<file path="config.mk">
export PLATFORM = asap7
export DESIGN_NAME = dnn_run_sequencer
export DESIGN_NICKNAME = d
export VERILOG_FILES = /design/src/rtl/dnn_seq_pkg.sv /design/src/rtl/dnn_seq_wdog.sv /design/src/rtl/dnn_run_sequencer.sv
export SDC_FILE = /design/constraint.sdc
export NUM_CORES = 1
export LEC_CHECK = 0
export BUFFER_PORTS_ARGS = -buffer_cell BUFx2_ASAP7_75t_R
export CAP_MARGIN = 20
export CELL_PAD_IN_SITES_DETAIL_PLACEMENT = 1
export CELL_PAD_IN_SITES_GLOBAL_PLACEMENT = 1
export CORE_MARGIN = 2
export CORE_UTILIZATION = 50
export CORNER = TC
export DETAILED_ROUTE_END_ITERATION = 16
export GPL_TIMING_DRIVEN = 0
export MAX_ROUTING_LAYER = M5
export PLACE_DENSITY = 0.95
export SYNTH_ARGS = -nofsm -noshare
export SYNTH_HDL_FRONTEND = slang
export SYNTH_SLANG_ARGS = --single-unit
</file>
<file path="constraint.sdc">
# times in ps, capacitances in fF
create_clock -name clk -period 620 [get_ports clk]
set_input_delay 62 -clock clk [delete_from_list [all_inputs] [get_ports clk]]
set_output_delay 62 -clock clk [all_outputs]
set_load 2 [all_outputs]
</file>
<file path="src/rtl/dnn_seq_pkg.sv">
// Shared types and constants for the dnn_model run sequencer.
// State enum, default digit width and a counter-width helper.
package dnn_seq_pkg;

    localparam int W_DIGIT_DEF = 4;

    typedef enum logic [2:0] {
        IDLE = 3'd0,
        GO   = 3'd1,
        WAIT = 3'd2,
        GAP  = 3'd3,
        DONE = 3'd4
    } seq_state_t;

    // Bits needed to hold values 0..max_val, never less than one bit.
    function automatic int cnt_width(input int max_val);
        return (max_val < 1) ? 1 : $clog2(max_val + 1);
    endfunction

endpackage

</file>
<file path="src/rtl/dnn_seq_wdog.sv">
// Loadable down-counter with a zero flag; serves as both the per-run
// watchdog and the inter-run gap timer. Decrement stops at zero.
module dnn_seq_wdog #(
    parameter int W = 8
) (
    input  logic         clk,
    input  logic         rstn,
    input  logic         load,
    input  logic [W-1:0] load_val,
    input  logic         dec,
    output logic         zero
);

    logic [W-1:0] count;

    always_ff @(posedge clk or negedge rstn) begin
        if (!rstn) begin
            count <= '0;
        end else if (load) begin
            count <= load_val;
        end else if (dec && (count != '0)) begin
            count <= count - W'(1);
        end
    end

    assign zero = (count == '0);

endmodule

</file>
<file path="src/rtl/dnn_run_sequencer.sv">
// Issues N_RUNS go pulses to dnn_model, collects each digit into resp, and
// flags a hung inference. Optional feature macro: DNN_SEQ_STRICT_EN (spurious_cnt).
//
// Handshake: go is a one-cycle request; ready is a one-cycle result strobe with
// digit valid while it is high, and is accepted only in WAIT. There is no
// back-pressure on either side.
module dnn_run_sequencer
    import dnn_seq_pkg::*;
#(
    parameter int N_RUNS      = 8,
    parameter int W_DIGIT     = W_DIGIT_DEF,
    parameter int TIMEOUT_CYC = 50_000_000,
    parameter int GAP_CYC     = 16
) (
    input  logic                      clk,
    input  logic                      rstn,
    input  logic                      start,
    output logic                      go,
    input  logic                      ready,
    input  logic [W_DIGIT-1:0]        digit,
    output logic [N_RUNS*W_DIGIT-1:0] resp,
    output logic                      resp_valid,
    output logic                      busy,
    output logic                      timeout_err,
`ifdef DNN_SEQ_STRICT_EN
    output logic [7:0]                spurious_cnt,
`endif
    output seq_state_t                dbg_state
);

    localparam int WDOG_W = cnt_width(TIMEOUT_CYC - 1);
    localparam int GAP_W  = cnt_width(GAP_CYC);
    localparam int RUN_W  = cnt_width(N_RUNS);
    localparam bit HAS_GAP = (GAP_CYC > 0);

    localparam logic [WDOG_W-1:0] WDOG_LOAD = WDOG_W'(TIMEOUT_CYC - 1);
    localparam logic [GAP_W-1:0]  GAP_LOAD  = GAP_W'(HAS_GAP ? GAP_CYC - 1 : 0);
    localparam logic [RUN_W-1:0]  LAST_RUN  = RUN_W'(N_RUNS - 1);

    seq_state_t       state_q, state_d;
    logic [RUN_W-1:0] run_idx;

    logic seq_clear, capture, run_inc, to_set;
    logic wdog_load, wdog_dec, wdog_zero;
    logic gap_load, gap_dec, gap_zero;

    dnn_seq_wdog #(.W(WDOG_W)) u_wdog (
        .clk      (clk),
        .rstn     (rstn),
        .load     (wdog_load),
        .load_val (WDOG_LOAD),
        .dec      (wdog_dec),
        .zero     (wdog_zero)
    );

    dnn_seq_wdog #(.W(GAP_W)) u_gap (
        .clk      (clk),
        .rstn     (rstn),
        .load     (gap_load),
        .load_val (GAP_LOAD),
        .dec      (gap_dec),
        .zero     (gap_zero)
    );

    always_comb begin
        state_d   = state_q;
        seq_clear = 1'b0;
        capture   = 1'b0;
        run_inc   = 1'b0;
        to_set    = 1'b0;
        wdog_load = 1'b0;
        wdog_dec  = 1'b0;
        gap_load  = 1'b0;
        gap_dec   = 1'b0;
        case (state_q)
            IDLE: begin
                if (start) begin
                    seq_clear = 1'b1;
                    state_d   = GO;
                end
            end
            GO: begin
                wdog_load = 1'b1;
                state_d   = WAIT;
            end
            WAIT: begin
                // A ready on the expiry cycle still counts as a good result.
                if (ready) begin
                    capture = 1'b1;
                    if (run_idx == LAST_RUN) begin
                        state_d = DONE;
                    end else begin
                        run_inc = 1'b1;
                        if (HAS_GAP) begin
                            gap_load = 1'b1;
                            state_d  = GAP;
                        end else begin
                            state_d  = GO;
                        end
                    end
                end else if (wdog_zero) begin
                    to_set  = 1'b1;
                    state_d = IDLE;
                end else begin
                    wdog_dec = 1'b1;
                end
            end
            GAP: begin
                if (gap_zero) begin
                    state_d = GO;
                end else begin
                    gap_dec = 1'b1;
                end
            end
            DONE: begin
                state_d = IDLE;
            end
            default: begin
                state_d = IDLE;
            end
        endcase
    end

    // Outputs are registered from the next state so they line up with state_q.
    always_ff @(posedge clk or negedge rstn) begin
        if (!rstn) begin
            state_q     <= IDLE;
            go          <= 1'b0;
            resp_valid  <= 1'b0;
            busy        <= 1'b0;
            timeout_err <= 1'b0;
            run_idx     <= '0;
            resp        <= '0;
        end else begin
            state_q    <= state_d;
            go         <= (state_d == GO);
            resp_valid <= (state_d == DONE);
            busy       <= (state_d != IDLE);
            if (seq_clear) begin
                run_idx     <= '0;
                resp        <= '0;
                timeout_err <= 1'b0;
            end else begin
                if (to_set) begin
                    timeout_err <= 1'b1;
                end
                if (run_inc) begin
                    run_idx <= run_idx + RUN_W'(1);
                end
                if (capture) begin
                    for (int k = 0; k < N_RUNS; k++) begin
                        if (run_idx == RUN_W'(k)) begin
                            resp[k*W_DIGIT +: W_DIGIT] <= digit;
                        end
                    end
                end
            end
        end
    end

`ifdef DNN_SEQ_STRICT_EN
    // Counts ready strobes outside WAIT; saturates and only reset clears it.
    always_ff @(posedge clk or negedge rstn) begin
        if (!rstn) begin
            spurious_cnt <= 8'd0;
        end else if (ready && (state_q != WAIT) && (spurious_cnt != 8'hFF)) begin
            spurious_cnt <= spurious_cnt + 8'd1;
        end
    end
`else
    // Stray ready outside WAIT falls through the FSM with no effect.
`endif

    assign dbg_state = state_q;

endmodule

</file>
<file path="asap7_excerpts/config.mk">
# Some lines of asap7/config.mk
# The design's config.mk overrides what is set with ?=.
export DONT_USE_CELLS          = *x1p*_ASAP7* *xp*_ASAP7*
export DONT_USE_CELLS          += SDF* ICG*
export IO_PLACER_H             ?= M4
export IO_PLACER_V             ?= M5
export MIN_ROUTING_LAYER       ?= M2
export MIN_CLK_ROUTING_LAYER   ?= M4
export MAX_ROUTING_LAYER       ?= M7
</file>
<file path="asap7_excerpts/tech.lef">
# Some lines of asap7/lef/asap7_tech_1x_201209.lef
LAYER M2
  TYPE ROUTING ;
  DIRECTION HORIZONTAL ;
  WIDTH 0.018 ;
  PITCH 0.045 0.036 ;
END M2
LAYER M3
  TYPE ROUTING ;
  DIRECTION VERTICAL ;
  PITCH 0.036 ;
  WIDTH 0.018 ;
END M3
LAYER M4
  TYPE ROUTING ;
  DIRECTION HORIZONTAL ;
  PITCH 0.048 ;
  WIDTH 0.024 ;
END M4
LAYER M5
  TYPE ROUTING ;
  DIRECTION VERTICAL ;
  PITCH 0.048 ;
  WIDTH 0.024 ;
END M5
LAYER M6
  TYPE ROUTING ;
  DIRECTION HORIZONTAL ;
  PITCH 0.064 ;
  WIDTH 0.032 ;
END M6
LAYER M7
  TYPE ROUTING ;
  DIRECTION VERTICAL ;
  PITCH 0.064 ;
  WIDTH 0.032 ;
  TYPE ROUTING ;
  DIRECTION VERTICAL ;
END M7
# Some lines of asap7/lef/asap7sc7p5t_28_R_1x_220121a.lef
SITE asap7sc7p5t
  CLASS CORE ;
  SIZE 0.054 BY 0.270 ;
END asap7sc7p5t
</file>
<file path="asap7_excerpts/setRC.tcl">
# Some lines of asap7/setRC.tcl
# kohm/um and fF/um, for estimates until the routed wires are extracted.
set_layer_rc -layer M2 -resistance 4.62311E-02 -capacitance 1.84542E-01
set_layer_rc -layer M3 -resistance 3.63251E-02 -capacitance 1.53955E-01
set_layer_rc -layer M4 -resistance 2.03083E-02 -capacitance 1.89434E-01
set_layer_rc -layer M5 -resistance 1.93005E-02 -capacitance 1.71593E-01
set_layer_rc -layer M6 -resistance 1.18619E-02 -capacitance 1.76146E-01
set_layer_rc -layer M7 -resistance 1.25311E-02 -capacitance 1.47030E-01
set_wire_rc -signal -resistance 3.23151E-02 -capacitance 1.73323E-01
set_wire_rc -clock -resistance 5.13971E-02 -capacitance 1.44549E-01
</file>
<file path="asap7_excerpts/cells.lib">
/* Parts of the Liberty data used for synthesis and timing (excerpt, values as in the source). It
   holds, for a selection of cell families, the type with the most total area after synthesis of the
   first run. Some cells of the worst setup path after layout of the first run are included. Some of
   that path's arcs have their delay table, in full. Further tables are examples, with their first
   few index points only. Units and nominal conditions, the same in each file, are given once.
   Everything else is left out. */
/* asap7/lib/NLDM/asap7sc7p5t_INVBUF_RVT_TT_nldm_220122.lib.gz */
library (asap7sc7p5t_INVBUF_RVT_TT_nldm_211120) {
  delay_model : table_lookup;
  capacitive_load_unit (1,ff);
  leakage_power_unit : "1pW";
  time_unit : "1ps";
  voltage_unit : "1V";
  nom_temperature : 25;
  nom_voltage : 0.7;
  operating_conditions (PVT_0P7V_25C) {
    process : 1;
    temperature : 25;
    voltage : 0.7;
  }
  lu_table_template (delay_template_7x7_x1) {
    variable_1 : input_net_transition;
    variable_2 : total_output_net_capacitance;
  }
  cell (BUFx2_ASAP7_75t_R) {
    area : 0.0729;
    pin (Y) {
      direction : output;
      function : "A";
      timing () {
        related_pin : "A";
        timing_sense : positive_unate;
        timing_type : combinational;
        cell_rise (delay_template_7x7_x1) {
          index_1 ("5, 10, 20, 40, 80, 160, 320");
          index_2 ("1.44, 2.88, 5.76, 11.52, 23.04, 46.08, 92.16");
          values ( \
            "17.1391, 20.4947, 26.5415, 38.1179, 60.9729, 106.576, 197.685", \
            "18.9382, 22.2233, 28.3809, 39.8884, 62.7182, 108.327, 199.436", \
            "22.2077, 25.515, 31.5351, 43.0399, 65.9169, 111.526, 202.637", \
            "27.6291, 31.04, 37.1229, 48.6769, 71.4952, 117.088, 208.215", \
            "34.9755, 38.488, 44.615, 56.2311, 79.1033, 124.755, 215.846", \
            "44.65, 48.4698, 54.6971, 66.3408, 89.2373, 135.164, 226.117", \
            "56.8816, 61.3067, 67.9985, 79.7046, 102.412, 148.057, 239.265" \
          );
        }
      }
    }
    pin (A) {
      direction : input;
      capacitance : 0.534279;
      rise_capacitance : 0.534279;
      fall_capacitance : 0.53423;
    }
  }
}
/* asap7/lib/NLDM/asap7sc7p5t_OA_RVT_TT_nldm_211120.lib.gz */
library (asap7sc7p5t_OA_RVT_TT_nldm_211120) {
  cell (OA211x2_ASAP7_75t_R) {
    area : 0.11664;
    leakage_power () {
      value : 158.446;
    }
    pin (Y) {
      direction : output;
      function : "(A1 * B * C) + (A2 * B * C)";
    }
    pin (A1) {
      direction : input;
      capacitance : 0.488092;
      rise_capacitance : 0.483123;
      fall_capacitance : 0.488092;
    }
    pin (A2) {
      direction : input;
      capacitance : 0.516908;
      rise_capacitance : 0.516651;
      fall_capacitance : 0.516908;
    }
    pin (B) {
      direction : input;
      capacitance : 0.393812;
      rise_capacitance : 0.393812;
      fall_capacitance : 0.387549;
    }
    pin (C) {
      direction : input;
      capacitance : 0.404454;
      rise_capacitance : 0.404454;
      fall_capacitance : 0.395856;
    }
  }
}
/* asap7/lib/NLDM/asap7sc7p5t_SEQ_RVT_TT_nldm_220123.lib */
library (asap7sc7p5t_SEQ_RVT_TT_nldm_220123) {
  power_lut_template (passive_power_template_7x1) {
    variable_1 : input_transition_time;
  }
  cell (DFFASRHQNx1_ASAP7_75t_R) {
    area : 0.37908;
    leakage_power () {
      value : 288.555;
    }
    pin (QN) {
      direction : output;
      function : "IQN";
    }
    pin (CLK) {
      direction : input;
      capacitance : 0.462899;
      rise_capacitance : 0.462899;
      fall_capacitance : 0.461096;
      internal_power () {
        when : "(!D * !RESETN * !SETN * !QN)";
        rise_power (passive_power_template_7x1) {
          index_1 ("5, 10, 20");
          values ( \
            "0.267014, 0.264108, 0.259228" \
          );
        }
      }
    }
    pin (D) {
      direction : input;
      capacitance : 0.561679;
      rise_capacitance : 0.561679;
      fall_capacitance : 0.558755;
    }
    pin (RESETN) {
      direction : input;
      capacitance : 0.73979;
      rise_capacitance : 0.73979;
      fall_capacitance : 0.737324;
    }
    pin (SETN) {
      direction : input;
      capacitance : 1.07945;
      rise_capacitance : 1.07724;
      fall_capacitance : 1.07945;
    }
    ff (IQN,IQNN) {
      clear : "!SETN";
      clocked_on : "CLK";
      next_state : "!D";
      preset : "!RESETN";
    }
  }
}
/* asap7/lib/NLDM/asap7sc7p5t_SIMPLE_RVT_TT_nldm_211120.lib.gz */
library (asap7sc7p5t_SIMPLE_RVT_TT_nldm_211120) {
  lu_table_template (delay_template_7x7_x1) {
    variable_1 : input_net_transition;
    variable_2 : total_output_net_capacitance;
  }
  power_lut_template (power_template_7x7_x1) {
    variable_1 : input_transition_time;
    variable_2 : total_output_net_capacitance;
  }
  cell (NAND2x1_ASAP7_75t_R) {
    area : 0.08748;
    leakage_power () {
      value : 91.2355;
    }
    pin (Y) {
      direction : output;
      function : "(!A) + (!B)";
      internal_power () {
        related_pin : "B";
        rise_power (power_template_7x7_x1) {
          index_1 ("5, 10");
          index_2 ("0.72, 1.44");
          values ( \
            "0.193895, 0.201608", \
            "0.186267, 0.19231" \
          );
        }
      }
    }
    pin (A) {
      direction : input;
      capacitance : 0.990183;
      rise_capacitance : 0.990183;
      fall_capacitance : 0.953971;
    }
    pin (B) {
      direction : input;
      capacitance : 0.990331;
      rise_capacitance : 0.988843;
      fall_capacitance : 0.990331;
    }
  }
  cell (NAND2x2_ASAP7_75t_R) {
    area : 0.1458;
    pin (Y) {
      direction : output;
      function : "(!A) + (!B)";
      timing () {
        related_pin : "B";
        timing_sense : negative_unate;
        timing_type : combinational;
        cell_fall (delay_template_7x7_x1) {
          index_1 ("5, 10, 20, 40, 80, 160, 320");
          index_2 ("1.44, 2.88, 5.76, 11.52, 23.04, 46.08, 92.16");
          values ( \
            "6.6907, 8.81824, 12.998, 21.2762, 37.8452, 70.8431, 136.907", \
            "8.28015, 10.4692, 14.6821, 22.9604, 39.4887, 72.4821, 138.552", \
            "10.3667, 13.2746, 17.8812, 26.0806, 42.7069, 75.7396, 141.691", \
            "13.0418, 17.0663, 23.338, 32.9277, 49.4609, 82.2981, 148.243", \
            "16.1875, 21.5632, 30.1308, 43.3229, 62.8955, 95.7651, 161.889", \
            "19.5109, 26.8865, 38.7054, 56.6255, 83.0097, 122.877, 189.065", \
            "21.7025, 32.0302, 47.9906, 72.6383, 109.152, 162.403, 242.43" \
          );
        }
      }
    }
    pin (A) {
      direction : input;
      capacitance : 1.92205;
      rise_capacitance : 1.92205;
      fall_capacitance : 1.84754;
    }
    pin (B) {
      direction : input;
      capacitance : 2.03952;
      rise_capacitance : 2.03814;
      fall_capacitance : 2.03952;
    }
  }
}
</file>
; Use of the excerpt's cells after synthesis of the first run
[synth_cells_by_type]
columns = cell_type, count, area_um2
row1 = DFFASRHQNx1, 73, 27.673
row2 = NAND2x1, 48, 4.199
row3 = OA211x2, 34, 3.966
row4 = BUFx2, 19, 1.385
row5 = NAND2x2, 1, 0.146
row6 = types not in the excerpt (28), 220, 19.056
row7 = all cells, 395, 56.425

; Slew, load and delay along the final worst setup path of the first run
; With extracted wires. A load is pins plus wire; the timer also models wire resistance, so a delay can differ from the table's value at that load.
[layout_path_start]
path_type = register to register
launch_clock_arrival_ps = 64.9
[layout_path_arcs]
columns = cell_type, arc, edge_in_out, wire_delay_in_ps, input_slew_ps, load_cap_fF, arc_delay_ps
row1 = DFFASRHQNx1, CLK -> QN, rise -> rise, 0.0, 35.9, 5.01, 84.6
row2 = AND4x1, A -> Y, rise -> rise, 0.8, 59.5, 1.54, 43.5
row3 = AND4x1, C -> Y, rise -> rise, 0.2, 22.6, 0.61, 31.8
row4 = BUFx2, A -> Y, rise -> rise, 0.0, 13.7, 7.57, 32.8
row5 = NAND2x2, B -> Y, rise -> fall, 0.4, 38.2, 5.28, 21.5
row6 = BUFx3, A -> Y, fall -> fall, 0.3, 27.1, 10.40, 34.9
row7 = NAND2x1, A -> Y, fall -> rise, 1.2, 30.1, 1.01, 20.0
row8 = AO22x2, B1 -> Y, rise -> rise, 0.1, 20.2, 0.66, 22.7
[layout_path_end]
t_arrival_ps = 359.6
required_ps = 668.6
path_slack_ps = 309.1

==> results of run 1 <==
## worst reg2reg max path, delay by kind of cell, from the launching register on
| family | cells | stage delay, ps |
|---|---|---|
| flops | 1 | 85 |
| compound gates | 1 | 23 |
| simple gates | 4 | 119 |
| buf+inv | 2 | 68 |
## cell type report
type | instances | area [sq um] | share of cell area, %
clock inverters | 1 | 0.08748 | 0.1301
repair buffers | 48 | 3.907 | 5.811
tie cells | 73 | 3.193 | 4.748
clock buffers | 14 | 1.458 | 2.168
plain buffers | 27 | 2.143 | 3.187
flip-flops and latches | 73 | 27.67 | 41.15
well taps | 76 | 2.216 | 3.296
multi-input cells | 230 | 23.71 | 35.26
inverters | 64 | 2.858 | 4.250
## where the power goes
part	total [uW]	internal [uW]	switching, uW
sequential	192	161	31.7
clock	87.4	39.7	47.8
combinational	222	103	119
## final timing paths
check | slack, ps | endpoint | depth (start not counted)
max in group asynchronous | 480 | u_wdog.count[22] | 3
worst min register to register | 59 | u_wdog.count[20] | 1
worst min-delay path | 13 | resp[5] | 1
worst max-delay path | 309 | u_wdog.count[8] | 7
min in group clk | 36 | resp[0] | 2
worst max register to register | 309 | u_wdog.count[8] | 7
## kinds of logic after synthesis
family | Yosys count | synth area share (%)
AO/OA/AOI/OAI | 88 | 17.57
XOR/XNOR | 2 | 0.5685
buffers and inverters | 91 | 8.863
flip-flops | 73 | 49.04
other | 1 | 0.07752
AND/OR/NAND/NOR | 140 | 23.88
## flip-flops by register name (all words and copies together), names as in the netlist
name          count
busy              1
dbg_state         2
go                1
resp             32
resp_valid        1
run_idx           4
timeout_err       1
u_gap.count       5
u_wdog.count     26
## per-layer routing
metal	share of wire, %	vias up	track usage (%)
M6	0	0	-
M2	36	2388	15.95
M4	9.2	31	1.972
M5	2.3	0	2.017
M1	-	1541	-
M3	53	262	15.62
M7	0	-	-
## per-stage QoR
step | area, sq um | util [%] | hold WS [ps]
final | 67.24 | 62.24 | 12.72
after global routing | 67.24 | 62.24 | 7.983
after CTS | 66.69 | 61.73 | 33.32
after detailed placement | 65.14 | 60.30 | 60.69
after global placement | 65.14 | 60.30 | 59.12
after floorplan | 59.57 | - | 40.84
## layout by cell type, fill, tap and decap left out, types with 2 or more instances in the layout
cell         synthesis  final
AO21x2               2      2
AND4x1              23     23
AND3x1              15     15
AOI211x1             5      5
OR3x1               17     17
BUFx3                7      7
BUFx8                0      3
AOI21x1              6      6
OR2x2                3      3
OA21x2               6      6
INVx2                2      2
NAND2x1             48     48
AND5x1               5      5
INVx1               61     61
DFFASRHQNx1         73     73
TIEHIx1              1     73
AND2x2               8      8
OR5x1                3      3
OAI21x1             13     13
NOR2x1               3      3
BUFx2               19     75
AO21x1              20     20
NAND3x1              3      3
XNOR2x2              2      2
OA211x2             34     34
OR4x1                7      7
AND4x2               2      2
==> summary.txt, run 1 <==
Status
  • Status: completed

Clock tree
  • CTS max path bufs: 2
  • CTS Hold Bufs: 0
  • Skew-Pair Late Insertion Delay: between 60 and 70 ps
  • CTS clk-pin slew, worst paths: roughly 36 ps
  • Setup Fix Bufs, Post-CTS: 0
  • CTS tree: built
  • Clock Tree Root: BUFx2
  • Sink Count: between 70 and 80
  • H-tree Lvls: 3
  • Post-cts gate resize count: 0
  • Inserted Clock Buffers: 9

Floorplanning
  • I/O pin count: between 40 and 50
  • Die width: between 10 and 15 um
  • Core area: between 100 and 150 sq um
  • Row count: 38
  • Initial Utilization: about 52%
  • Chip height: roughly 15 um
  • Die area: approximately 210 sq um

Place
  • Pre-CTS WS: approximately 320 ps
  • Hpwl dp: ~950 um
  • Inst Count DP: approximately 600
  • Port Buffer Count: 46
  • Routability cong.: between 0.5 and 0.6

Pwr
  • Worst vdd ir: around 3.2 mV
  • Leakage: ~0.05 uW
  • PD cells: 7461 nW/um^2
  • Total power: 501.7 uW

Route
  • DRT Wirelength: approximately 1.3 mm
  • 1st-pass router iterations: 4
  • Initial DRC count: between 100 and 150
  • Via Count: between 4000 and 5000
  • M3 wire len: around 700 um
  • DRC viols: 0
  • M4 WL post-DR: around 120 um
  • Antenna-violating nets left: 0
  • DR WL/cell: between 2 and 2.5 um
  • Vias/cell: 6.967
  • M2 Wirelength: ~470 um

Timing
  • Worst rel slew slack: approximately 58%
  • Slew at the pin with the worst max-slew slack: approximately 130 ps
  • RSZ-0062 raised after global routing: no
  • Final WS setup: 309.1 ps
  • # setup viols final: 0
  • Crit share post-route: 50.15%
  • Achievable Freq: approximately 3200 MHz
  • Post-route setup TNS: 0 ps
  • Max Clock Skew: between 5 and 6 ps
  • Clock period minus final worst setup slack: between 300 and 400 ps
  • Final Max Tran Viols: 0
  • Final hold violations: 0

Worst setup path
  • Startpoint Class: flop
  • CP max stage delay: ~85 ps
  • WP data required: 669 ps
  • Crit path top cell by count: AND4x1
  • Critical path's slowest cell: DFFASRHQNx1
  • Crit path max fanout: 10
  • Worst r2r src: u_wdog.count[16]
  • CP Data Arrival Time: around 360 ps
  • Nature of the critical path endpoint: flop
  • Setup crit start: u_wdog.count[16]
  • CP Buf/Inv Count: 2
  • CP delay by family, top: simple AND/OR/NAND/NOR gates
  • Crit path kind: flop to flop
  • Cells along the critical path: AND4x1 > AND4x1 > BUFx2 > NAND2x2 > BUFx3 > NAND2x1 > AO22x2

Global routing
  • Largest net degree at the start of global routing: 74
  • Global-route wire length before repair: slightly above 2 mm
  • Vias in the first global route: 3959
  • Tot GR Track Use: 9.551%
  • Grt ovf: 0

Synthesis
  • Synth async-reset ratio: 100.0%
  • Synth Flop Type: DFFASRHQNx1
  • Most common cell in the netlist: DFFASRHQNx1
  • Register area share after synthesis: 49.04%
  • Commonest cells in the synthesized netlist: 73 x DFFASRHQNx1, 61 x INVx1, 48 x NAND2x1
  • Mapped Area: ~56 sq um
  • Syn Area/Cell: between 0.1 and 0.15 sq um
  • Dominant cells by area after synthesis: DFFASRHQNx1 49%, NAND2x1 7.4%, OA211x2 7.0%, INVx1 4.7%, AND4x1 4.2%
  • Cells after Synth: 395
  • Seq cells post-synth: between 70 and 80
  • Synth top area share: 49.04%
  • Cell variety after synth: 33
  • Ys Warns: 1
  • Area leader, netlist: DFFASRHQNx1

Finish
  • Layout cell share with drive strength beyond 1: slightly below 30%
  • Finished Layout Cells: roughly 610
  • Fill cells: between 800 and 900
  • Final nets: about 530
  • Area Overhead vs Synth: 19.17%
  • ANT cells: 0

Run
  • MaxCap Viol Count: 0

Min path
  • Worst min path class: primary input to async pin
(Power assumes the default switching activity.)
==> run 2, diff against run 1 <==
--- a/config.mk
+++ b/config.mk
@@ -10,12 +10,12 @@
 export CELL_PAD_IN_SITES_DETAIL_PLACEMENT = 1
 export CELL_PAD_IN_SITES_GLOBAL_PLACEMENT = 1
 export CORE_MARGIN = 2
-export CORE_UTILIZATION = 50
+export CORE_UTILIZATION = 43
 export CORNER = TC
 export DETAILED_ROUTE_END_ITERATION = 16
 export GPL_TIMING_DRIVEN = 0
 export MAX_ROUTING_LAYER = M5
-export PLACE_DENSITY = 0.95
+export PLACE_DENSITY = 0.89
 export SYNTH_ARGS = -nofsm -noshare
 export SYNTH_HDL_FRONTEND = slang
 export SYNTH_SLANG_ARGS = --single-unit
==> constraint.sdc (replaced) <==
# times in ps, capacitances in fF
create_clock -name clk -period 260 [get_ports clk]
set_input_delay 26 -clock clk [delete_from_list [all_inputs] [get_ports clk]]
set_output_delay 26 -clock clk [all_outputs]
set_load 2 [all_outputs]
==> summary.txt, run 2 (same netlist as run 1, synthesis figures left out) <==
Status
  • Status: finished, violations left
  • Failing checks: setup timing

Worst setup path
  • Startpoint Class: flop
  • Nature of the critical path endpoint: flop
  • CP Data Arrival Time: 336 ps (-24 ps)
  • Crit path kind: flop to flop
  • Worst Reg-to-Reg Cells: 8 (+1)
  • WP data required: 319 ps (-349 ps)
  • Crit path max fanout: 7 (-3)

Route
  • DRC viols: 0 (unchanged)
  • Vias/cell: 6.721 (-3.5%)
  • DRT Wirelength: 1.462 mm (+11%)
  • 1st-pass router iterations: 4 (unchanged)
  • Initial DRC count: 147 (+35%)
  • DR WL/cell: 2.205 um (+1.0%)
  • Antenna-violating nets left: 0 (unchanged)
  • Via Count: 4456 (+5.5%)

Clock tree
  • CTS max path bufs: 2 (unchanged)
  • Sink Count: 73 (unchanged)
  • H-tree Lvls: 3 (unchanged)
  • CTS tree: built
  • Clock Tree Root: BUFx4
  • Inserted Clock Buffers: 9 (unchanged)
  • Skew-Pair Late Insertion Delay: 65 ps (about the same)
  • CTS clk-pin slew, worst paths: 24 ps (-12 ps)

Finish
  • Layout cell share with drive strength beyond 1: 37.01% (+7.9 points)
  • Biggest regs: resp (32), u_wdog.count (26), u_gap.count (5)
  • Biggest register: resp
  • Fill cells: 913 (+10%)
  • Area Overhead vs Synth: 32.07%
  • Final nets: 584 (+9.4%)
  • Largest register FFs: 32 (unchanged)
  • Commonest cells after routing, fill and taps aside: 73 x DFFASRHQNx1, 73 x TIEHIx1, 61 x INVx1
  • ANT cells: 0 (unchanged)
  • Finished Layout Cells: 663 (+9.4%)

Global routing
  • Largest net degree at the start of global routing: 74 (unchanged)
  • Vias in the first global route: 4152 (+4.9%)
  • Busiest grt layer: M2
  • Global-route wire length before repair: 2.201 mm (+8.0%)
  • Tot GR Track Use: 9.247% (-0.30 points)
  • M2 Resource Use GR: 15.72% (-0.24 points)
  • M4 GRT Util: 2.407% (+0.43 points)
  • Grt ovf: 0 (unchanged)
  • Grt M3 use: 14.65% (-0.98 points)

Place
  • Inst Count DP: 595 (+1.0%)
  • Hpwl dp: 900.9 um (-5.1%)
  • Port Buffer Count: 46 (unchanged)
  • Pre-CTS WS: -44.85 ps (-362.8 ps)
  • Routability cong.: 0.6280 (+5.4%)

Run
  • MaxCap Viol Count: 0 (unchanged)

Pwr
  • Seq pwr share: 33.6% (-4.7 points)
  • Combinational share of power: 47.0% (+2.8 points)
  • Switching share of power: 37.60% (-1.9 points)
  • Internal Power: 837.2 uW (+180%)
  • Leakage: 0.06416 uW (+30%)
  • Worst vdd ir: 6.288 mV (+98%)
  • PD cells: 18010 nW/um^2 (+140%)
  • Switching pwr: 504.6 uW (+150%)
  • Clock power share: 19.4% (+2.0 points)

Timing
  • Crit share post-route: 106.3% (+56 points)
  • Slew at the pin with the worst max-slew slack: 59.68 ps (-75.09 ps)
  • Final WS setup: -16.32 ps (-325.4 ps)
  • Achievable Freq: 3619 MHz (+13%)
  • Max Clock Skew: 4.254 ps (-1.590 ps)
  • # setup viols final: 33 (+33)
  • Final hold violations: 0 (unchanged)
  • RSZ-0062 raised after global routing: yes
  • Clock period minus final worst setup slack: 276.3 ps (-34.62 ps)
  • Worst rel slew slack: 81.35% (+23 points)
  • Final Max Tran Viols: 0 (unchanged)
  • Post-route setup TNS: -210.5 ps (-210.5 ps)

Min path
  • Min-Delay Path Depth: 2
  • Worst min path class: primary input to flop

Floorplanning
  • Die area: 238.9 sq um (+12%)
  • Core area: 126.1 sq um (+17%)
  • I/O pin count: 47 (unchanged)
  • Chip height: 15.46 um (+5.7%)
  • Row count: 41 (+7.9%)
  • Die width: 15.46 um (+5.7%)
  • Initial Utilization: 44.73% (-7.5 points)
-- run 2: layout make-up --
type,instances,area (sq um),share of cell area [%]
clock buffer,14,1.881,2.524
timing repair buffer,101,9.156,12.29
buffer,24,2.814,3.776
multi-input combinational,230,24.38,32.71
tie,73,3.193,4.285
inverter,64,2.858,3.835
tap,82,2.391,3.209
clock inverter,2,0.1750,0.2348
sequential,73,27.67,37.14
-- run 2: timing repair --
action,4_1_cts,5_1_grt
hold buffers,0,4
endpoints found under the setup margin,64,52
gates resized for setup,17,14
pin swaps,24,26
cloned,4,0
setup buffers,39,6
endpoints found under the hold margin,0,14
-- run 2: power by group through the flow --
stage	Combinational [uW]	Sequential (uW)	Clock (uW)
finish	631	451	260
global route	661	456	272
CTS	607	446	260
detailed placement	534	466	0
global placement	526	463	0
floorplan	406	454	0
-- run 2: stage by stage --
| step | utilization (%) | instance area [sq um] | power (uW) | hold slack [ps] |
|---|---|---|---|---|
| after global placement | 52.31 | 65.97 | 988.9 | 59.58 |
| after CTS | 57.51 | 72.54 | 1313 | 1.503 |
| after floorplan | - | 60.23 | 860.3 | 4.837 |
| final | 59.08 | 74.52 | 1342 | 3.001 |
| after global routing | 59.08 | 74.52 | 1390 | 0.06977 |
| after detailed placement | 52.31 | 65.97 | 1000 | 60.83 |
-- run 2: path summary, 6_finish.rpt --
path / from / to / slack, ps
max: u_wdog.count[11] / dbg_state[1] / -16
min: digit[1] / resp[5] / 3
max reg2reg: u_wdog.count[11] / dbg_state[1] / -16
min reg2reg: u_wdog.count[20] / u_wdog.count[20] / 61
max in group asynchronous: rstn / u_wdog.count[5] / 216
min in group asynchronous: rstn / resp[24] / 12
-- run 2: per-layer routing --
metal | share of wire (%) | wire, um | vias to the layer above
M1 | - | - | 1642
M2 | 37 | 538 | 2530
M3 | 52 | 764 | 253
M4 | 9.3 | 136 | 31
M5 | 1.5 | 22 | 0
M6 | 0 | 0 | 0
M7 | 0 | 0 | -
-- run 2: worst max-delay path: stages (launching register included) --
cell and delay (ps):
DFFASRHQNx1 65, AND4x1 42, AND4x1 38, BUFx6f 23, AO21x2 27, BUFx6f 21
BUFx4f 17, AND4x1 27, INVx1 9
